**config.mk**
```make
export PLATFORM = ihp-sg13g2
export DESIGN_NAME = mem_port_arbiter_flat
export DESIGN_NICKNAME = d
export VERILOG_FILES = /design/src/rtl/mem_port_arbiter_pkg.sv /design/src/rtl/mem_port_arbiter_if.sv /design/src/rtl/mem_port_arbiter_timer.sv /design/src/rtl/mem_port_arbiter.sv /design/src/flat_wrapper.sv
export SDC_FILE = /design/constraint.sdc
export NUM_CORES = 1
export LEC_CHECK = 0
export ABC_AREA = 1
export BUFFER_PORTS_ARGS = -buffer_cell sg13g2_buf_2
export CAP_MARGIN = 20
export CORE_ASPECT_RATIO = 0.7
export CORE_UTILIZATION = 49
export CTS_CLUSTER_SIZE = 4
export DETAILED_ROUTE_END_ITERATION = 16
export PLACE_DENSITY_LB_ADDON = 0.08
export SLEW_MARGIN = 20
export SYNTH_ARGS = -nofsm -noshare
export SYNTH_HDL_FRONTEND = slang
export SYNTH_SLANG_ARGS = --single-unit
```
**constraint.sdc**
```tcl
create_clock -name clk -period 1.95 [get_ports clk]
set_input_delay 0.0975 -clock clk [delete_from_list [all_inputs] [get_ports clk]]
set_output_delay 0.0975 -clock clk [all_outputs]
set_load 0.05 [all_outputs]
```
**src/rtl/mem_port_arbiter_pkg.sv**
```systemverilog
// Shared types and defaults for the memory port arbiter.
//   arb_state_t : arbiter FSM encoding
//   timer_w()   : watchdog counter width for a given TIMEOUT
package mem_port_arbiter_pkg;
  localparam int ADDR_W      = 32;
  localparam int DATA_W      = 32;
  localparam int TIMEOUT_DEF = 255;

  typedef enum logic [1:0] {ARB_IDLE, ARB_MEM_WAIT, ARB_IF_WAIT} arb_state_t;

  function automatic int timer_w(input int t);
    return (t < 1) ? 1 : $clog2(t + 1);
  endfunction
endpackage

```
**src/rtl/mem_port_arbiter_if.sv**
```systemverilog
// Bundle of all arbiter-facing signals: IF requester, MEM requester,
// external bus.
//   slave  : arbiter view (requests/bus_ack in, responses/bus command out)
//   master : environment view (core stages + memory)
interface mem_port_arbiter_if #(
  parameter int ADDR_W = 32,
  parameter int DATA_W = 32
) ();
  // instruction fetch side
  logic              if_req;
  logic [ADDR_W-1:0] if_addr;
  logic              if_flush;
  logic [DATA_W-1:0] if_rdata;
  logic              if_valid;
  logic              if_stall_req;
  // load/store side
  logic                mem_req;
  logic                mem_we;
  logic [ADDR_W-1:0]   mem_addr;
  logic [DATA_W-1:0]   mem_wdata;
  logic [DATA_W/8-1:0] mem_be;
  logic [DATA_W-1:0]   mem_rdata;
  logic                mem_valid;
  logic                mem_stall_req;
  // external bus
  logic                bus_req;
  logic                bus_we;
  logic [ADDR_W-1:0]   bus_addr;
  logic [DATA_W-1:0]   bus_wdata;
  logic [DATA_W/8-1:0] bus_be;
  logic                bus_ack;
  logic [DATA_W-1:0]   bus_rdata;
  logic                bus_err;

  modport slave (
    input  if_req, if_addr, if_flush,
    output if_rdata, if_valid, if_stall_req,
    input  mem_req, mem_we, mem_addr, mem_wdata, mem_be,
    output mem_rdata, mem_valid, mem_stall_req,
    output bus_req, bus_we, bus_addr, bus_wdata, bus_be, bus_err,
    input  bus_ack, bus_rdata
  );

  modport master (
    output if_req, if_addr, if_flush,
    input  if_rdata, if_valid, if_stall_req,
    output mem_req, mem_we, mem_addr, mem_wdata, mem_be,
    input  mem_rdata, mem_valid, mem_stall_req,
    input  bus_req, bus_we, bus_addr, bus_wdata, bus_be, bus_err,
    output bus_ack, bus_rdata
  );
endinterface

```
**src/rtl/mem_port_arbiter_timer.sv**
```systemverilog
// Bus watchdog counter.
//   clk, reset : clock, async active-low reset
//   clr        : restart from 0 (takes priority over en)
//   en         : count this cycle
//   expired    : count has reached TIMEOUT (counter holds there)
module mem_arb_timer
  import mem_port_arbiter_pkg::*;
#(
  parameter int TIMEOUT = TIMEOUT_DEF,
  localparam int W = timer_w(TIMEOUT)
) (
  input  logic clk,
  input  logic reset,
  input  logic clr,
  input  logic en,
  output logic expired
);
  logic [W-1:0] cnt;

  assign expired = (cnt == W'(TIMEOUT));

  always_ff @(posedge clk or negedge reset) begin
    if (!reset)             cnt <= '0;
    else if (clr)           cnt <= '0;
    else if (en && !expired) cnt <= cnt + 1'b1;
  end
endmodule

```
**src/rtl/mem_port_arbiter.sv**
```systemverilog
// Shares the single external memory port between instruction fetch and
// the MEM stage. One transaction in flight, MEM has fixed priority.
//   clk, reset : clock, async active-low reset
//   arb        : interface (slave view) carrying IF/MEM requests and
//                responses, stall requests and the external bus
// Responses (valid/rdata/bus_err) are combinational from the completing
// cycle; the bus command and bus_req are registered.
module mem_port_arbiter
  import mem_port_arbiter_pkg::*;
#(
  parameter int ADDR_W  = mem_port_arbiter_pkg::ADDR_W,
  parameter int DATA_W  = mem_port_arbiter_pkg::DATA_W,
  parameter int TIMEOUT = TIMEOUT_DEF
) (
  input logic            clk,
  input logic            reset,
  mem_port_arbiter_if.slave arb
);
  arb_state_t          state;
  logic                discard;
  logic                bus_req_q, bus_we_q;
  logic [ADDR_W-1:0]   bus_addr_q;
  logic [DATA_W-1:0]   bus_wdata_q;
  logic [DATA_W/8-1:0] bus_be_q;

  logic in_wait, grant_mem, grant_if, tmo_hit, ack, abort, done;
  logic mem_vld, if_vld;

  assign in_wait   = (state != ARB_IDLE);
  assign grant_mem = (state == ARB_IDLE) && arb.mem_req;
  // a flush in IDLE only blocks this cycle's fetch grant
  assign grant_if  = (state == ARB_IDLE) && !arb.mem_req && arb.if_req && !arb.if_flush;

  mem_arb_timer #(.TIMEOUT(TIMEOUT)) u_timer (
    .clk     (clk),
    .reset   (reset),
    .clr     (grant_mem || grant_if),
    .en      (in_wait),
    .expired (tmo_hit)
  );

  // ack beats a same-cycle timeout; bus_ack outside a wait state is ignored
  assign ack   = in_wait && arb.bus_ack;
  assign abort = in_wait && tmo_hit && !arb.bus_ack;
  assign done  = ack || abort;

  assign mem_vld = (state == ARB_MEM_WAIT) && done;
  assign if_vld  = (state == ARB_IF_WAIT) && done && !(discard || arb.if_flush);

  assign arb.mem_valid = mem_vld;
  assign arb.mem_rdata = ((state == ARB_MEM_WAIT) && ack) ? arb.bus_rdata : '0;
  assign arb.if_valid  = if_vld;
  assign arb.if_rdata  = ((state == ARB_IF_WAIT) && ack) ? arb.bus_rdata : '0;
  assign arb.bus_err   = abort;

  assign arb.mem_stall_req = arb.mem_req && !mem_vld;
  assign arb.if_stall_req  = (arb.if_req && !if_vld) || arb.mem_stall_req;

  assign arb.bus_req   = bus_req_q;
  assign arb.bus_we    = bus_we_q;
  assign arb.bus_addr  = bus_addr_q;
  assign arb.bus_wdata = bus_wdata_q;
  assign arb.bus_be    = bus_be_q;

  always_ff @(posedge clk or negedge reset) begin
    if (!reset) begin
      state       <= ARB_IDLE;
      discard     <= 1'b0;
      bus_req_q   <= 1'b0;
      bus_we_q    <= 1'b0;
      bus_addr_q  <= '0;
      bus_wdata_q <= '0;
      bus_be_q    <= '0;
    end else begin
      case (state)
        ARB_IDLE: begin
          if (grant_mem) begin
            state       <= ARB_MEM_WAIT;
            bus_req_q   <= 1'b1;
            bus_we_q    <= arb.mem_we;
            bus_addr_q  <= arb.mem_addr;
            bus_wdata_q <= arb.mem_wdata;
            bus_be_q    <= arb.mem_be;
          end else if (grant_if) begin
            state       <= ARB_IF_WAIT;
            bus_req_q   <= 1'b1;
            bus_we_q    <= 1'b0;
            bus_addr_q  <= arb.if_addr;
            bus_wdata_q <= '0;
            bus_be_q    <= '1;
          end
        end
        ARB_MEM_WAIT, ARB_IF_WAIT: begin
          if (done) begin
            state     <= ARB_IDLE;
            bus_req_q <= 1'b0;
          end
        end
        default: begin
          state     <= ARB_IDLE;
          bus_req_q <= 1'b0;
        end
      endcase

      // a killed fetch still runs to completion on the bus; only its
      // response is dropped
      if (state == ARB_IF_WAIT && !done) discard <= discard || arb.if_flush;
      else                               discard <= 1'b0;
    end
  end
endmodule
```
**src/flat_wrapper.sv**
```systemverilog
// flat-port wrapper written by rule: the top's interface ports become plain ports
module mem_port_arbiter_flat import mem_port_arbiter_pkg::*;
#(
  parameter int ADDR_W  = mem_port_arbiter_pkg::ADDR_W,
  parameter int DATA_W  = mem_port_arbiter_pkg::DATA_W,
  parameter int TIMEOUT = TIMEOUT_DEF
)
  (clk, reset, arb_if_req, arb_if_addr, arb_if_flush, arb_if_rdata, arb_if_valid, arb_if_stall_req, arb_mem_req, arb_mem_we, arb_mem_addr, arb_mem_wdata, arb_mem_be, arb_mem_rdata, arb_mem_valid, arb_mem_stall_req, arb_bus_req, arb_bus_we, arb_bus_addr, arb_bus_wdata, arb_bus_be, arb_bus_err, arb_bus_ack, arb_bus_rdata);
  mem_port_arbiter_if #(.ADDR_W(ADDR_W), .DATA_W(DATA_W)) arb_i ();
  input logic clk;
  input logic reset;
  input wire logic [$bits(arb_i.if_req)-1:0] arb_if_req;
  input wire logic [$bits(arb_i.if_addr)-1:0] arb_if_addr;
  input wire logic [$bits(arb_i.if_flush)-1:0] arb_if_flush;
  output wire logic [$bits(arb_i.if_rdata)-1:0] arb_if_rdata;
  output wire logic [$bits(arb_i.if_valid)-1:0] arb_if_valid;
  output wire logic [$bits(arb_i.if_stall_req)-1:0] arb_if_stall_req;
  input wire logic [$bits(arb_i.mem_req)-1:0] arb_mem_req;
  input wire logic [$bits(arb_i.mem_we)-1:0] arb_mem_we;
  input wire logic [$bits(arb_i.mem_addr)-1:0] arb_mem_addr;
  input wire logic [$bits(arb_i.mem_wdata)-1:0] arb_mem_wdata;
  input wire logic [$bits(arb_i.mem_be)-1:0] arb_mem_be;
  output wire logic [$bits(arb_i.mem_rdata)-1:0] arb_mem_rdata;
  output wire logic [$bits(arb_i.mem_valid)-1:0] arb_mem_valid;
  output wire logic [$bits(arb_i.mem_stall_req)-1:0] arb_mem_stall_req;
  output wire logic [$bits(arb_i.bus_req)-1:0] arb_bus_req;
  output wire logic [$bits(arb_i.bus_we)-1:0] arb_bus_we;
  output wire logic [$bits(arb_i.bus_addr)-1:0] arb_bus_addr;
  output wire logic [$bits(arb_i.bus_wdata)-1:0] arb_bus_wdata;
  output wire logic [$bits(arb_i.bus_be)-1:0] arb_bus_be;
  output wire logic [$bits(arb_i.bus_err)-1:0] arb_bus_err;
  input wire logic [$bits(arb_i.bus_ack)-1:0] arb_bus_ack;
  input wire logic [$bits(arb_i.bus_rdata)-1:0] arb_bus_rdata;
  assign arb_i.if_req = arb_if_req;
  assign arb_i.if_addr = arb_if_addr;
  assign arb_i.if_flush = arb_if_flush;
  assign arb_if_rdata = arb_i.if_rdata;
  assign arb_if_valid = arb_i.if_valid;
  assign arb_if_stall_req = arb_i.if_stall_req;
  assign arb_i.mem_req = arb_mem_req;
  assign arb_i.mem_we = arb_mem_we;
  assign arb_i.mem_addr = arb_mem_addr;
  assign arb_i.mem_wdata = arb_mem_wdata;
  assign arb_i.mem_be = arb_mem_be;
  assign arb_mem_rdata = arb_i.mem_rdata;
  assign arb_mem_valid = arb_i.mem_valid;
  assign arb_mem_stall_req = arb_i.mem_stall_req;
  assign arb_bus_req = arb_i.bus_req;
  assign arb_bus_we = arb_i.bus_we;
  assign arb_bus_addr = arb_i.bus_addr;
  assign arb_bus_wdata = arb_i.bus_wdata;
  assign arb_bus_be = arb_i.bus_be;
  assign arb_bus_err = arb_i.bus_err;
  assign arb_i.bus_ack = arb_bus_ack;
  assign arb_i.bus_rdata = arb_bus_rdata;
  mem_port_arbiter #(.ADDR_W(ADDR_W), .DATA_W(DATA_W), .TIMEOUT(TIMEOUT)) u_core (.clk(clk), .reset(reset), .arb(arb_i));
endmodule
```
==> qor.yml <==
outcome: "finished, violations left"
violations: "max-fanout violations"
port_buffers: 277
cts-resized-gates: 0
yosysMostFrequentCell: "nor2_1"
min_period_ns: 1.70
ys_types: 22
yosysTopAreaCell: "dfrbpq_1"
ys_ff_latch: 81
drt-total-wl_mm: 23.3
cts_hold_buf: 34
total_leakage_power_uw: 0.284
syn_inst: 536
yosysWarnings: 1
critPathKind: "register to primary output"
wl_metal3_mm: 9.43
grt_max_degree: 17
core_area_sq_um: 14400
worstPathCellList: "nand3_1 > nor3_2 > nand4_1 > inv_2 > nand2_2 > nor2_1 > buf_2"
rsz0062_at_grt: "false"
end_kind: "primary output"
holdPathStages: 3
cts_max_path_buffers: 2
nNetsFinal: 1029
io_pins: 278
slowest_stage: "nand3_1"
detail_route.wl_per_cell_um: 25.8
finalSetupViolations: 0
grt.overflow.total: 0
final_cell_area_sq_um: 11500
top_layer: "Metal4"
detail_route.iter0.violations: 305
syn_area_sq_um: 7420
max_freq_ghz: 0.588
cts_root_buf: "buf_8"
postLayoutCoreUtil_pct: 79.7
initial_core_util_pct: 51.6
vias_per_cell: 5.27
clkSinkCount: 81
gp_congestion: 0.592
yosys.area.top_type_share_pct: 53.5
ir_drop_v: 0.00960
die_w_um: 182
post_dp_cell_area_sq_um: 10100
antenna_cells: 0
chipHeight_um: 138
max_slew_margin_pct: 85.1
dpl.hpwl_mm: 18.5
power.density_nw_per_um2: 617
antenna_left: 0
synth_nets: 675
fillerInstances: 592
insertion_delay_ns: 0.29
fin_skew_ns: 0.00492
tap_cells: 0
worstMarginPinSlew_ns: 0.374
drt_first_pass_iters: 4
clk_pin_slew_ns: 0.03
rows: 26
antenna_found_initial: 0
area_growth_pct: 54.7
seq_area_frac_synth_pct: 53.5
route.vias.total: 4762
cts_buffers: 17
worstPathMaxFanout: 8
finalMaxSlewViolations: 0
cpPeakStageDelay_ns: 0.24
htreeDepth: 4
cts_setup_buffers: 0
ff2ff_path_depth: 7
post-route-period-util_pct: 87.3
first_global_vias: 4717
die_area_sq_um: 25100
crit_arrival_ns: 1.60
start_kind: "register"
drc: 0
wl_metal4_um: 801
drive_gt1_share_pct: 33.9
drv_fanout: 1
synth_top_cells_by_count: "104 x nor2_1, 103 x o21ai_1, 93 x nand2_1"
grt_pass1_wl_mm: 34.5
ys.flop_type: "dfrbpq_1"
cts_tree: "done"
grt_usage_pct: 11.9
worstPathRequired_ns: 1.85
wl_metal2_mm: 13.0
hold_viol: 0
synth_area_leaders: "dfrbpq_1 53%, o21ai_1 13%, nor2_1 10%"
finalSetupTns_ns: 0
syn_area_per_cell_sq_um: 13.8
max-cap-violations: 0
hold_path_class: "primary input to register"
-- layout by cell type (no fill, tap or decap) --
| cell type | instances |
|---|---|
| nor4_1 | 1 |
| buf_2 | 281 |
| nand3_1 | 9 |
| nor2_1 | 104 |
| nor2b_1 | 2 |
| nand2b_1 | 1 |
| buf_8 | 1 |
| inv_2 | 2 |
| nand4_1 | 2 |
| nand2_1 | 93 |
| dlygate4sd3_1 | 34 |
| xor2_1 | 1 |
| buf_1 | 50 |
| nor3_2 | 1 |
| xnor2_1 | 1 |
| dfrbpq_1 | 81 |
| inv_1 | 105 |
| nand2_2 | 4 |
| o21ai_1 | 103 |
| nor3_1 | 3 |
| buf_16 | 16 |
| a21oi_1 | 3 |
| a22oi_1 | 4 |
| nor2_2 | 1 |
-- report_power, final --
group,switching [uW],internal (uW),total (uW)
Combinational,1540,621,2160
Sequential,201,2920,3120
Clock,552,1250,1800
Total,2290,4790,7080
-- kinds of logic (layout without fill, tap and decap cells) --
family | Yosys count | after routing | share of synthesized area [%]
compound gates | 110 | 110 | 13.5
simple gates | 221 | 221 | 22.5
xor+xnor | 2 | 2 | 0.391
buf+inv | 122 | 489 | 10.1
flops | 81 | 81 | 53.5
-- layer usage --
metal | vias to the layer above | track usage, %
Metal1 | 2440 | -
Metal2 | 2172 | 32.0
Metal3 | 150 | 17.2
Metal4 | 0 | 0.268
Metal5 | - | 0
-- critical path, delay by kind of cell, from the launching register on --
family                 cells  cell delay [ns]
AND/OR/NAND/NOR            5             0.84
buffers and inverters      2             0.25
flip-flops                 1             0.23
-- per-stage QoR --
stage          hold WS (ns)  std cells  setup WS (ns)  power, uW
2_1_floorplan         0.195        536          0.567       4470
3_3_place_gp          0.262        837          0.576       5190
3_5_place_dp          0.266        837          0.509       5240
4_1_cts             0.00604        903          0.245       7090
5_1_grt             0.00439        903          0.112       7340
6_report            0.00792        903          0.248       7080
-- worst paths after layout --
path,start,endpoint,slack [ns]
min in group asynchronous,reset,u_core.arb.bus_addr[28],0.04
max,u_core.u_timer.cnt[0],arb_bus_err,0.25
min,arb_mem_wdata[28],u_core.arb.bus_wdata[28],0.008
max reg2reg,u_core.state[0],u_core.arb.bus_wdata[21],0.43
max in group asynchronous,reset,u_core.arb.bus_addr[12],1.32
min reg2reg,u_core.arb.bus_addr[0],u_core.arb.bus_addr[0],0.29
-- area by class of cell --
| cell class | instances | area [sq um] | area share (%) |
|---|---|---|---|
| flip-flops and latches | 81 | 3970 | 34.6 |
| repair buffers | 365 | 3470 | 30.2 |
| multi-input cells | 333 | 2700 | 23.6 |
| clock buffers | 17 | 749 | 6.53 |
| inverters | 92 | 504 | 4.40 |
| clock inverters | 15 | 81.6 | 0.712 |
-- flip-flops by register name, summed over array words and instances, names as in the netlist --
signal	cells
u_core.arb.bus_wdata	32
u_core.arb.bus_be	4
u_core.arb.bus_req	1
u_core.u_timer.cnt	8
u_core.arb.bus_we	1
u_core.state	2
u_core.arb.bus_addr	32
u_core.discard	1
No activity file was read; power rests on OpenSTA's default activity.
